$ cat config.mk
export PLATFORM = ihp-sg13g2
export DESIGN_NAME = mem_ctrl
export DESIGN_NICKNAME = d
export VERILOG_FILES = /design/src/rtl/mem_ctrl.sv
export SDC_FILE = /design/constraint.sdc
export NUM_CORES = 1
export LEC_CHECK = 0
export BUFFER_PORTS_ARGS = -buffer_cell sg13g2_buf_1
export CAP_MARGIN = 10
export CORE_ASPECT_RATIO = 0.8
export CORE_MARGIN = 17
export CORE_UTILIZATION = 36
export DETAILED_ROUTE_END_ITERATION = 6
export HOLD_SLACK_MARGIN = 0.06
export SYNTH_ARGS = -nofsm -noshare
export SYNTH_HDL_FRONTEND = slang
export SYNTH_SLANG_ARGS = --single-unit
$ cat constraint.sdc
create_clock -name clk -period 14.2 [get_ports clk]
set_input_delay 2.84 -clock clk [delete_from_list [all_inputs] [get_ports clk]]
set_output_delay 2.84 -clock clk [all_outputs]
set_load 0.005 [all_outputs]
$ cat src/rtl/mem_ctrl.sv
// Byte-serial RAM port arbiter for fetcher, LSB loads and ROB stores.
// Requests are latched into per-requester slots and serviced one at a time, store > load > fetch.
module mem_ctrl #(
  parameter logic [1:0] IO_REGION = 2'b11
) (
  input  logic        clk,
  input  logic        rst,
  input  logic        rdy,
  input  logic        in_fetcher_flag,
  input  logic [31:0] in_fetcher_addr,
  output logic        out_fetcher_flag,
  output logic [31:0] out_fetcher_data,
  input  logic        in_lsb_flag,
  input  logic [5:0]  in_lsb_size,
  input  logic        in_lsb_signed,
  input  logic [31:0] in_lsb_addr,
  output logic        out_lsb_flag,
  output logic [31:0] out_lsb_data,
  input  logic        in_rob_flag,
  input  logic [5:0]  in_rob_size,
  input  logic [31:0] in_rob_addr,
  input  logic [31:0] in_rob_data,
  output logic        out_rob_flag,
  input  logic        in_rob_xbp,
  input  logic [7:0]  mem_din,
  output logic [7:0]  mem_dout,
  output logic [31:0] mem_a,
  output logic        mem_wr,
  input  logic        io_buffer_full
);

  localparam int unsigned XLEN   = 32;
  localparam int unsigned SIZE_W = 6;
  localparam int unsigned CNT_W  = 3;
  localparam int unsigned BYTE_W = 8;

  typedef enum logic [1:0] {IDLE, READ, WRITE} state_t;

  typedef struct packed {
    logic [XLEN-1:0]  addr;
    logic [CNT_W-1:0] n;
    logic             sgn;
    logic [XLEN-1:0]  data;
  } req_t;

  state_t           state;
  req_t             fetch_pend, lsb_pend, rob_pend, act;
  logic             fetch_vld, lsb_vld, rob_vld;
  logic             act_is_fetch;
  logic [CNT_W-1:0] cnt;
  logic [23:0]      rd_buf;

  logic             store_ok_c;
  logic             read_done_c;
  logic [XLEN-1:0]  load_word_c;

  function automatic logic [CNT_W-1:0] size_to_n(input logic [SIZE_W-1:0] s);
    case (s)
      6'd1:    size_to_n = 3'd1;
      6'd2:    size_to_n = 3'd2;
      default: size_to_n = 3'd4;
    endcase
  endfunction

  function automatic logic [BYTE_W-1:0] byte_sel(input logic [XLEN-1:0] w,
                                                 input logic [CNT_W-1:0] k);
    case (k[1:0])
      2'd0:    byte_sel = w[7:0];
      2'd1:    byte_sel = w[15:8];
      2'd2:    byte_sel = w[23:16];
      default: byte_sel = w[31:24];
    endcase
  endfunction

  // IO stores wait while the IO output buffer is full; lower priorities may pass them
  assign store_ok_c  = rob_vld && !((rob_pend.addr[17:16] == IO_REGION) && io_buffer_full);
  assign read_done_c = (cnt == act.n + 3'd1);

  // Final byte arrives on mem_din in the done cycle, so it bypasses rd_buf
  always_comb begin
    load_word_c = {mem_din, rd_buf};
    case (act.n)
      3'd1:    load_word_c = {{24{act.sgn & mem_din[7]}}, mem_din};
      3'd2:    load_word_c = {{16{act.sgn & mem_din[7]}}, mem_din, rd_buf[7:0]};
      default: ;
    endcase
  end

  always_ff @(posedge clk or posedge rst) begin
    if (rst) begin
      state            <= IDLE;
      fetch_pend       <= '0;
      lsb_pend         <= '0;
      rob_pend         <= '0;
      act              <= '0;
      fetch_vld        <= 1'b0;
      lsb_vld          <= 1'b0;
      rob_vld          <= 1'b0;
      act_is_fetch     <= 1'b0;
      cnt              <= '0;
      rd_buf           <= '0;
      mem_a            <= '0;
      mem_dout         <= '0;
      mem_wr           <= 1'b0;
      out_fetcher_flag <= 1'b0;
      out_fetcher_data <= '0;
      out_lsb_flag     <= 1'b0;
      out_lsb_data     <= '0;
      out_rob_flag     <= 1'b0;
    end else if (rdy) begin
      out_fetcher_flag <= 1'b0;
      out_lsb_flag     <= 1'b0;
      out_rob_flag     <= 1'b0;

      case (state)
        IDLE: begin
          mem_wr <= 1'b0;
          mem_a  <= '0;
          cnt    <= '0;
          if (store_ok_c) begin
            act     <= rob_pend;
            rob_vld <= 1'b0;
            state   <= WRITE;
          end else if (!in_rob_xbp && lsb_vld) begin
            act          <= lsb_pend;
            act_is_fetch <= 1'b0;
            lsb_vld      <= 1'b0;
            state        <= READ;
          end else if (!in_rob_xbp && fetch_vld) begin
            act          <= fetch_pend;
            act_is_fetch <= 1'b1;
            fetch_vld    <= 1'b0;
            state        <= READ;
          end
        end

        READ: begin
          if (in_rob_xbp) begin
            state <= IDLE;
            mem_a <= '0;
          end else begin
            cnt   <= cnt + 3'd1;
            mem_a <= (cnt < act.n) ? act.addr + XLEN'(cnt) : '0;
            case (cnt)
              3'd2:    rd_buf[7:0]   <= mem_din;
              3'd3:    rd_buf[15:8]  <= mem_din;
              3'd4:    rd_buf[23:16] <= mem_din;
              default: ;
            endcase
            if (read_done_c) begin
              state <= IDLE;
              if (act_is_fetch) begin
                out_fetcher_flag <= 1'b1;
                out_fetcher_data <= load_word_c;
              end else begin
                out_lsb_flag <= 1'b1;
                out_lsb_data <= load_word_c;
              end
            end
          end
        end

        WRITE: begin
          if (cnt < act.n) begin
            mem_wr   <= 1'b1;
            mem_a    <= act.addr + XLEN'(cnt);
            mem_dout <= byte_sel(act.data, cnt);
            cnt      <= cnt + 3'd1;
          end else begin
            mem_wr       <= 1'b0;
            mem_a        <= '0;
            out_rob_flag <= 1'b1;
            state        <= IDLE;
          end
        end

        default: state <= IDLE;
      endcase

      // Flush drops speculative requests; committed stores survive
      if (in_rob_xbp) begin
        fetch_vld <= 1'b0;
        lsb_vld   <= 1'b0;
      end

      // New requests land last so a pulse coinciding with a grant is never lost
      if (in_fetcher_flag && !in_rob_xbp) begin
        fetch_vld  <= 1'b1;
        fetch_pend <= '{addr: in_fetcher_addr, n: 3'd4, sgn: 1'b0, data: '0};
      end
      if (in_lsb_flag && !in_rob_xbp) begin
        lsb_vld  <= 1'b1;
        lsb_pend <= '{addr: in_lsb_addr, n: size_to_n(in_lsb_size),
                      sgn: in_lsb_signed, data: '0};
      end
      if (in_rob_flag) begin
        rob_vld  <= 1'b1;
        rob_pend <= '{addr: in_rob_addr, n: size_to_n(in_rob_size),
                      sgn: 1'b0, data: in_rob_data};
      end
    end
  end

endmodule

== Word level (Yosys, flattened, before mapping) ==
Cells that the tools add are included.

* Add/sub/neg operators: 3
* Multiply operators: 0
* Div/mod/pow operators: 0
* $lt $le $gt $ge: 1
* Eq/ne operators: 23
* Shifts and indexed selects: 0
* Multiplexer cells: 48
* Bitwise logic cells: 4
* Reduce and logical (&&, ||, !) cells: 38

{| class="wikitable"
|+ Operators by type and width
! kind !! number
|-
| $mux W68 || 3
|-
| $pmux W32 S3 || 1
|-
| $mux W32 || 2
|-
| $pmux W32 S2 || 1
|-
| $add A32 B3 Y32 || 1
|-
| $reduce_and A4 Y1 || 7
|-
| $mux W1 || 27
|-
| $pmux W8 S3 || 1
|-
| $reduce_bool A3 Y1 || 6
|-
| $reduce_and A5 Y1 || 3
|-
| $eq A6 B1 Y1 const B || 2
|-
| $eq A6 B2 Y1 const B || 2
|-
| $mux W2 || 6
|-
| $pmux W3 S2 || 2
|-
| $reduce_and A2 Y1 || 5
|-
| $eq A3 B2 Y1 const B || 3
|-
| $ne A3 B2 Y1 const B || 3
|-
| $pmux W3 S3 || 1
|-
| $reduce_and A3 Y1 || 3
|-
| $reduce_bool A2 Y1 || 4
|-
| $add A3 B1 Y3 const B || 2
|-
| $eq A2 B2 Y1 const B || 3
|-
| $logic_and A1 B1 Y1 || 6
|-
| $mux W3 || 2
|-
| 14 further kinds || 21
|}

* Register bits after elaboration: 345
* Latch bits: 0
* RAM bits: 0
* ROM bits: 0
* Input bits: 157
* Output and inout bits: 108
* Memories kept: 0

== Logic depth before layout (Yosys ltp) ==
Gate-level depths: netlist (run 1).

* Depth after elaboration: 8
* Mapped depth: 9

== Least setup slack after synthesis (run 1) ==
OpenSTA, ideal clock, no wires.

* Kind: input to register
* From: input in_rob_xbp
* To: register rd_buf[7]
* Setup time: 0.122 ns
* Data arrival time: 3.637 ns
* Data required time: 14.078 ns
* Path slack: 10.441 ns
* Stages: 7
* Buffers on the path: 3
* Cells stage by stage: buf_4 nor2_2 nand3_1 buf_2 nor4_1 buf_1 mux2_1

* Word-level cells in the longest chain between the ends: 2

{| class="wikitable"
|+ Ends and longest elaborated chain
! element !! line !! RTL
|-
| start, declared || 24 || <nowiki>input logic in_rob_xbp,</nowiki>
|-
| $not A1 Y1 (no line) || - ||
|-
| $reduce_and A4 Y1 (no line) || - ||
|-
| end signal, assigned || 145 || <nowiki>3'd2: rd_buf[7:0] <= mem_din;</nowiki>
|-
| end, declared || 51 || <nowiki>logic [23:0] rd_buf;</nowiki>
|}

Every way passes these cells.
A chain may end at the register's enable or synchronous reset.

== Worst setup path after layout (run 1) ==
* From: input in_rob_xbp
* To: register out_fetcher_data[23]

* Word-level cells in the longest chain between the ends: 2

{| class="wikitable"
|+ Ends and longest elaborated chain
! element !! line !! RTL
|-
| $not A1 Y1 (no line) || - ||
|-
| $reduce_and A5 Y1 (no line) || - ||
|-
| end signal, assigned || 154 || <nowiki>out_fetcher_data <= load_word_c;</nowiki>
|-
| end, declared || 12 || <nowiki>output logic [31:0] out_fetcher_data,</nowiki>
|}

Every way passes these cells.

==> flow_summary_export.csv, run 1 <==
group,metric,value,unit
run_status,status,"finished, final reports clean",
clock_tree,hold_buffers,0,
setup_path,crit_type,"input pin to flop",
setup_path,cp_max_fo,8,
drt,metal2_length,28400,µm
clock_tree,cts_tree,"done",
cells_and_area,design_area,32600,µm²
drt,wirelength,57500,µm
floorplanning,die_h,283,µm
clock_tree,clk_pin_slew,20,ps
drt,wire_per_inst,33.6,µm
setup_path,rr_worst_depth,10,
clock_tree,clockBufferDepth,3,
setup_path,crit_top_cell,"buf_1",
sta,final.setup.tns,0,ps
hold_path,hold_start,"fetch_pend[35]",
sta,fin_crit_sh,32.9,%
synth,ys_warn_count,1,
setup_path,r2r_start,"act[34]",
sta,rsz0062_at_grt,"no",
floorplanning,tap_cells,0,
global_route,first_global_vias,11541,
global_route,track_usage,7.54,%
floorplanning,ios,265,
power_and_ir_drop,vdd_drop_max,1.10,mV
drt,route.detailed.drc,0,
synth,yosysTopAreaCellShare,60.5,%
clock_tree,cts-root-buf,"buf_16",
placement,place_area,29900,µm²
hold_path,whs_path_depth,1,
synth,synth-seq-cells,345,
synth,syn-num-nets,1483,
setup_path,crit_required,14350,ps
global_route,antenna_found_initial,0,
synth,muxShareOfSynthArea,14.3,%
synth,synth_compound_area_share,8.33,%
global_route,grt_pass1_wl,85600,µm
cells_and_area,layout-drive-gt1-share,3.86,%
setup_path,critical-path-top-delay-family,"buffers and inverters",
hold_path,hold_path_end,"fetch_pend[35]",
synth,synthTopCellsByArea,"dfrbpq_1, mux2_1, o21ai_1",
sta,slew_headroom,58.5,%
synth,ys.flop_type,"dfrbpq_1",
floorplanning,rows,65,
synth,yosys.cell_count.top_type,"dfrbpq_1",
sta,hold_viol,0,
sta,fmax,214,MHz
sta,drv_fanout,0,
clock_tree,numCtsBuffers,53,
synth,synth-xor-area-share,1.97,%
setup_path,cp_num_buf_inv,5,
sta,holdWs,282,ps
global_route,grt_max_degree,9,
synth,yosysSeqAreaShare,60.5,%
clock_tree,clock-sinks,345,
setup_path,critPathMaxStageDelay,380,ps
drt,via_per_inst,6.16,
cells_and_area,diodes,0,
cells_and_area,post-route-util,42.6,%
cells_and_area,final_nets,1863,
clock_tree,cts-htree-levels,3,
synth,synth.avg_cell_area,21.1,µm²
power_and_ir_drop,leakage,2.96,µW
drt,drtPass1Iterations,4,
setup_path,cp_cell_sequence,"buf_1 > nor2_2 > nand3_1 > nor3_1 > buf_1 > buf_1 > buf_1 > buf_1 > mux2_1",
sta,setup_viol,0,
drt,wl_metal3,28500,µm
synth,synthCells,1326,
synth,synth_common_cells,"dfrbpq_1, mux2_1, nand2_1",
synth,synth_area,28000,µm²
sta,fin_crit,4680,ps
floorplanning,core,76400,µm²
setup_path,start_kind,"input pin",
setup_path,end_kind,"flop",
placement,io_buffers,264,
power_and_ir_drop,power_per_cell_area,94.8,nW/µm²
setup_path,r2r_slack,11880,ps
hold_path,min_path_type,"flop to flop",
sta,finClkSkew,4.91,ps
drt,drtIter0Drc,429,
setup_path,cp_slowest_cell,"nor3_1",
synth,yosysTopAreaCell,"dfrbpq_1",
flow_run,drv_cap,0,
clock_tree,cts_resized,0,
synth,synth_comb_area_leader,"multiplexers",
drt,vias,10530,
floorplanning,die_w,346,µm
drt,antenna_left,0,
placement,hpwlAfterDp,45700,µm
synth,synth-simple-area-share,9.74,%
cells_and_area,area_growth,16.4,%
synth,ys_types,34,
floorplanning,die_area,97900,µm²
drt,wl_metal4,593,µm
sta,worst_slew_pin_slew,1040,ps
clock_tree,clk_latency,280,ps
setup_path,arrival,4830,ps
placement,globalplace.congestion,0.556,
sta,final_max_slew_viol_count,0,
setup_path,r2r-end,"out_fetcher_data[23]",
cells_and_area,nFillCells,4457,
clock_tree,cts_setup_buffers,0,
global_route,overflow,0,
floorplanning,start_util,36.6,%
sequential cells by signal (all words and copies together), names as in the netlist:
name and flops:
lsb_pend 36, mem_dout 8, out_fetcher_data 32, out_lsb_data 32
act_is_fetch 1, lsb_vld 1, state 2, rd_buf 24
act 68, rob_vld 1, mem_wr 1, out_fetcher_flag 1
out_rob_flag 1, out_lsb_flag 1, mem_a 32, fetch_vld 1
cnt 3, rob_pend 67, fetch_pend 33
through the flow:
step	total power, µW	setup WS (ps)	std cells
finish	3090	9520	1710
global route	3210	9360	1710
CTS	3100	9550	1710
detailed placement	2220	9230	1651
global placement	2200	9310	1651
floorplan	2070	5340	1326
worst register-to-register path, stage by stage (launching register included):
cell and delay (ps):
dfrbpq_1 180, buf_1 190, nor2b_1 180, a21oi_1 90
a21o_1 180, nor3_1 310, buf_1 230, buf_1 190
buf_1 200, buf_1 250, mux2_1 210
layer usage:
metal	up-vias	share of wire, %	global-route usage [%]
Metal3	91	50	13.6
Metal1	5605	-	-
Metal2	4834	49	16.7
Metal5	-	0	0
Metal4	0	1.0	0.0171
power breakdown:
group	internal, µW	switching (µW)
logic	213	246
clock network	594	292
registers	1630	107
total	2440	646
cell type report:
type / instances / area, µm² / share of cell area (%)
sequential: 345 / 16900 / 51.9
clock buffer: 58 / 2630 / 8.08
inverter: 64 / 348 / 1.07
multi-input combinational: 818 / 9590 / 29.5
timing repair buffer: 424 / 3080 / 9.45
clock inverter: 1 / 5.44 / 0.0167
placed cells by master, fill, tap and decap left out:
cell type and n:
a221oi_1 4, dfrbpq_1 345, nor3_1 11, nand2_2 1, buf_16 58, xor2_1 20
nand4_1 9, and3_1 4, mux4_1 8, nor2_1 36, nor2_2 3, xnor2_1 18
or2_1 3, nand3b_1 2, nand2b_1 7, nor4_2 3, inv_1 65, a21oi_1 36
nand3_1 46, o21ai_1 139, a22oi_1 43, buf_1 424, a21o_1 17, nor2b_1 16
or4_1 1, nand2_1 173, and2_2 1, and2_1 8, nor4_1 4, mux2_1 203
and4_1 2
cell families after synthesis:
family | Yosys count
flip-flops | 345
AND/OR/NAND/NOR | 330
AO/OA/AOI/OAI | 239
multiplexers | 211
buffers and inverters | 163
XOR/XNOR | 38
how the worst max path moves through the flow:
stage | startpoint | end | slack [ps] | cells after the start
global route | in_rob_xbp | out_fetcher_data[19] | 9360 | 9
global placement | in_rob_xbp | out_fetcher_data[21] | 9310 | 9
detailed placement | in_rob_xbp | out_fetcher_data[23] | 9230 | 9
finish | in_rob_xbp | out_fetcher_data[23] | 9520 | 9
floorplan | rst | act[0] | 5340 | 1
CTS | in_rob_xbp | out_fetcher_data[23] | 9550 | 9
Power figures use the tool's default switching activity.
==> run 2: changes to the inputs <==
==> constraint.sdc (replaced) <==
create_clock -name clk -period 4.9 [get_ports clk]
set_input_delay 0.98 -clock clk [delete_from_list [all_inputs] [get_ports clk]]
set_output_delay 0.98 -clock clk [all_outputs]
set_load 0.005 [all_outputs]
==> flow_summary_export.csv, run 2 (synthesis results as in run 1) <==
group,metric,value,unit
setup_path,worstSetupStartpoint,"in_rob_xbp",
clock_tree,cts-htree-levels,3,
setup_path,cp_num_buf_inv,3,
sta,finClkSkew,5.16,ps
global_route,grt_max_degree,9,
clock_tree,cts_setup_buffers,0,
power_and_ir_drop,power_per_cell_area,275,nW/µm²
floorplanning,ios,265,
global_route,grt_pass1_wl,86200,µm
floorplanning,tap_cells,0,
cells_and_area,largest_reg_flops,68,
setup_path,crit_required,5060,ps
sta,drv_fanout,0,
sta,slew_headroom,59.5,%
global_route,track_usage,7.58,%
cells_and_area,diodes,0,
setup_path,start_kind,"input pin",
setup_path,r2r_start,"act[33]",
cells_and_area,area_growth,16.4,%
placement,globalplace.congestion,0.551,
drt,antenna_left,0,
power_and_ir_drop,vdd_drop_max,3.11,mV
power_and_ir_drop,power,8950,µW
clock_tree,clock-sinks,345,
sta,fin_crit_sh,53.5,%
floorplanning,die_h,283,µm
sta,fmax,382,MHz
global_route,antenna_found_initial,0,
setup_path,cp_slowest_cell,"nor3_1",
cells_and_area,largest_registers,"act x68, rob_pend x67, lsb_pend x36",
clock_tree,cts_tree,"done",
setup_path,critPathMaxStageDelay,560,ps
sta,hold_viol,0,
setup_path,end_kind,"flop",
drt,wirelength,57900,µm
sta,final.setup.tns,0,ps
sta,setup_viol,0,
power_and_ir_drop,leakage,2.95,µW
clock_tree,clk_latency,270,ps
sta,rsz0062_at_grt,"no",
clock_tree,hold_buffers,0,
global_route,overflow,0,
drt,drtIter0Drc,434,
sta,worst_slew_pin_slew,1010,ps
clock_tree,cts-root-buf,"buf_16",
floorplanning,rows,65,
placement,io_buffers,264,
setup_path,crit_top_cell,"buf_1",
flow_run,drv_cap,0,
setup_path,critical-path-top-delay-family,"simple AND/OR/NAND/NOR gates",
sta,fin_crit,2620,ps
cells_and_area,largest_register,"act",
floorplanning,start_util,36.6,%
setup_path,crit_type,"input pin to flop",
run_status,status,"finished, final reports clean",
hold_path,min_path_type,"flop to flop",
drt,via_per_inst,6.21,
drt,wire_per_inst,33.9,µm
drt,route.detailed.drc,0,
cells_and_area,final_cell_mix,"buf_1, dfrbpq_1, mux2_1",
hold_path,hold_start,"mem_a[12]",
floorplanning,core,76400,µm²
drt,drtPass1Iterations,4,
global_route,first_global_vias,11515,
cells_and_area,final_common_cell,"buf_1",
sta,final_max_slew_viol_count,0,
clock_tree,numCtsBuffers,53,
cells_and_area,final_nets,1860,
placement,hpwlAfterDp,46200,µm
cells_and_area,layout-drive-gt1-share,3.98,%
floorplanning,die_w,346,µm
clock_tree,clockBufferDepth,3,
clock_tree,clk_pin_slew,20,ps
clock_tree,cts_resized,0,
floorplanning,die_area,97900,µm²
drt,vias,10597,
cells_and_area,post-route-util,42.6,%
setup_path,cp_max_fo,8,
setup_path,cp_cell_sequence,"buf_1 > nor2_2 > nand3_1 > nor3_1 > buf_1 > buf_1 > mux2_1",
setup_path,arrival,2780,ps
run 2: metrics by stage:
| step | hold WS (ps) | instance area, µm² | setup WS (ps) | std cells |
|---|---|---|---|---|
| 4_1_cts | 281 | 32500 | 2310 | 1707 |
| 2_1_floorplan | 262 | 28000 | 781 | 1326 |
| 3_5_place_dp | 274 | 29900 | 1990 | 1648 |
| 5_1_grt | 293 | 32500 | 2160 | 1707 |
| 6_report | 276 | 32500 | 2280 | 1707 |
| 3_3_place_gp | 272 | 29900 | 2060 | 1648 |
run 2: layout make-up:
| type | instances | area [µm²] |
|---|---|---|
| fillers | 4470 | 43900 |
| flip-flops and latches | 345 | 16900 |
| multi-input cells | 818 | 9590 |
| repair buffers | 421 | 3060 |
| clock buffers | 58 | 2630 |
| inverters | 64 | 350 |
| clock inverters | 1 | 5.44 |
run 2: path summary, 6_finish.rpt:
path	endpoint	slack (ps)	depth (start not counted)
max	out_lsb_data[21]	2280	7
min	mem_a[12]	280	2
max reg2reg	out_lsb_data[21]	2740	7
min reg2reg	mem_a[12]	280	2
max in group asynchronous	lsb_pend[59]	2690	7
min in group asynchronous	out_fetcher_data[13]	1030	2
run 2: routing by layer:
layer	vias to the layer above	wire length [µm]	global-route usage [%]
Metal3	86	28400	13.6
Metal2	4915	29000	17.0
Metal4	0	540	0.0214
Metal1	5596	-	-
Metal5	-	0	0
run 2: tightest hold or removal path, stage by stage (launching register included):
cell and delay [ps]:
dfrbpq_1 170, nand2_1 30, o21ai_1 40
run 2: power by group:
group / total (µW) / internal, µW / switching (µW)
Combinational: 1330 / 617 / 716
Sequential: 5040 / 4730 / 311
Clock: 2570 / 1720 / 851
==> run 3: changes to the inputs <==
==> constraint.sdc (replaced) <==
create_clock -name clk -period 2.1 [get_ports clk]
set_input_delay 0.42 -clock clk [delete_from_list [all_inputs] [get_ports clk]]
set_output_delay 0.42 -clock clk [all_outputs]
set_load 0.005 [all_outputs]
==> flow_summary_export.csv, run 3 (synthesis results as in run 1) <==
group,metric,value,unit
floorplanning,core,76400,µm²
sta,fin_crit_sh,78.9,%
floorplanning,rows,65,
sta,slew_headroom,81.7,%
clock_tree,cts-root-buf,"buf_16",
clock_tree,cts_setup_buffers,0,
setup_path,end_kind,"flop",
clock_tree,numCtsBuffers,53,
sta,fmax,604,MHz
setup_path,crit_required,2240,ps
drt,wl_metal4,549,µm
clock_tree,cts_resized,0,
cells_and_area,design_area,33000,µm²
sta,final.setup.tns,0,ps
cells_and_area,layout-drive-gt1-share,5.78,%
setup_path,start_kind,"flop",
power_and_ir_drop,leakage,2.93,µW
global_route,antenna_found_initial,0,
cells_and_area,final_common_cell,"buf_1",
placement,io_buffers,264,
drt,via_per_inst,6.12,
global_route,grt_pass1_wl,87500,µm
cells_and_area,diodes,0,
sta,setup_viol,0,
drt,drtPass1Iterations,4,
global_route,first_global_vias,11800,
clock_tree,hold_buffers,0,
setup_path,crit_type,"flop to flop",
floorplanning,die_area,97900,µm²
cells_and_area,largest_register,"act",
setup_path,cp_max_fo,8,
sta,worst_slew_pin_slew,460,ps
run_status,status,"finished, final reports clean",
flow_run,drv_cap,0,
hold_path,min_path_type,"flop to flop",
drt,wire_per_inst,33.4,µm
power_and_ir_drop,power_per_cell_area,636,nW/µm²
global_route,track_usage,7.72,%
drt,wl_metal3,28700,µm
sta,final_max_slew_viol_count,0,
floorplanning,tap_cells,0,
power_and_ir_drop,power,21000,µW
drt,metal2_length,29100,µm
clock_tree,cts-htree-levels,3,
sta,finClkSkew,15.9,ps
floorplanning,start_util,36.6,%
sta,rsz0062_at_grt,"no",
placement,hpwlAfterDp,46400,µm
power_and_ir_drop,vdd_drop_max,7.30,mV
drt,drtIter0Drc,425,
drt,wirelength,58400,µm
cells_and_area,finalNonFillerCells,1748,
sta,drv_fanout,0,
cells_and_area,largest_registers,"act x68, rob_pend x67, lsb_pend x36",
sta,hold_viol,0,
floorplanning,ios,265,
placement,place_inst,1689,
floorplanning,die_h,283,µm
global_route,overflow,0,
drt,antenna_left,0,
clock_tree,clk_pin_slew,30,ps
clock_tree,clockBufferDepth,3,
global_route,grt_max_degree,9,
setup_path,arrival,1800,ps
cells_and_area,post-route-util,43.2,%
cells_and_area,largest_reg_flops,68,
cells_and_area,final_cell_mix,"buf_1, dfrbpq_1, mux2_1",
clock_tree,clock-sinks,345,
clock_tree,cts_tree,"done",
floorplanning,die_w,346,µm
cells_and_area,final_nets,1901,
cells_and_area,area_growth,18.1,%
drt,route.detailed.drc,0,
drt,vias,10704,
sta,fin_crit,1660,ps
placement,place_area,30400,µm²
clock_tree,clk_latency,280,ps
placement,globalplace.congestion,0.550,
## run 3: area by class of cell
class	instances	area (µm²)
Clock buffer	58	2630
Sequential cell	345	16900
Fill cell	4432	43400
Inverter	64	361
Clock inverter	1	5.44
Timing Repair Buffer	462	3540
Multi-Input combinational cell	818	9590
## run 3: final timing paths
check / startpoint / end / slack [ps] / cells after the start
max in group asynchronous: rst / rob_pend[44] / 1030 / 5
setup reg to reg: act[34] / out_fetcher_data[12] / 440 / 10
hold reg to reg: mem_a[18] / mem_a[18] / 280 / 2
min in group asynchronous: rst / out_lsb_data[14] / 490 / 3
hold / removal: mem_a[18] / mem_a[18] / 280 / 2
setup / recovery: act[34] / out_fetcher_data[12] / 440 / 10
## run 3: layer usage
metal	part of all wire (%)	global-route usage (%)	vias to the layer above
Metal1	-	-	5688
Metal2	50	17.1	4906
Metal3	49	14.0	108
Metal4	0.94	0.00427	2
Metal5	0.012	0	-
## run 3: critical path: stages, from the launching register on
cell and delay [ps]:
dfrbpq_1 210, buf_1 170, xnor2_1 130, a22oi_1 80, a21o_1 150, nor3_1 110
buf_2 180, buf_1 180, buf_1 190, nor2_1 60, a21oi_1 70
## run 3: stage by stage
step                setup WS (ps)  hold slack, ps
detailed placement            346             276
finish                        443             277
floorplan                     717             262
CTS                           385             281
global route                  234             259
global placement              385             274
## run 3: where the power goes
part           switching, µW  total [µW]  internal [µW]
sequential               739       11800          11000
combinational           1660        3190           1530
clock                   2010        6030           4010
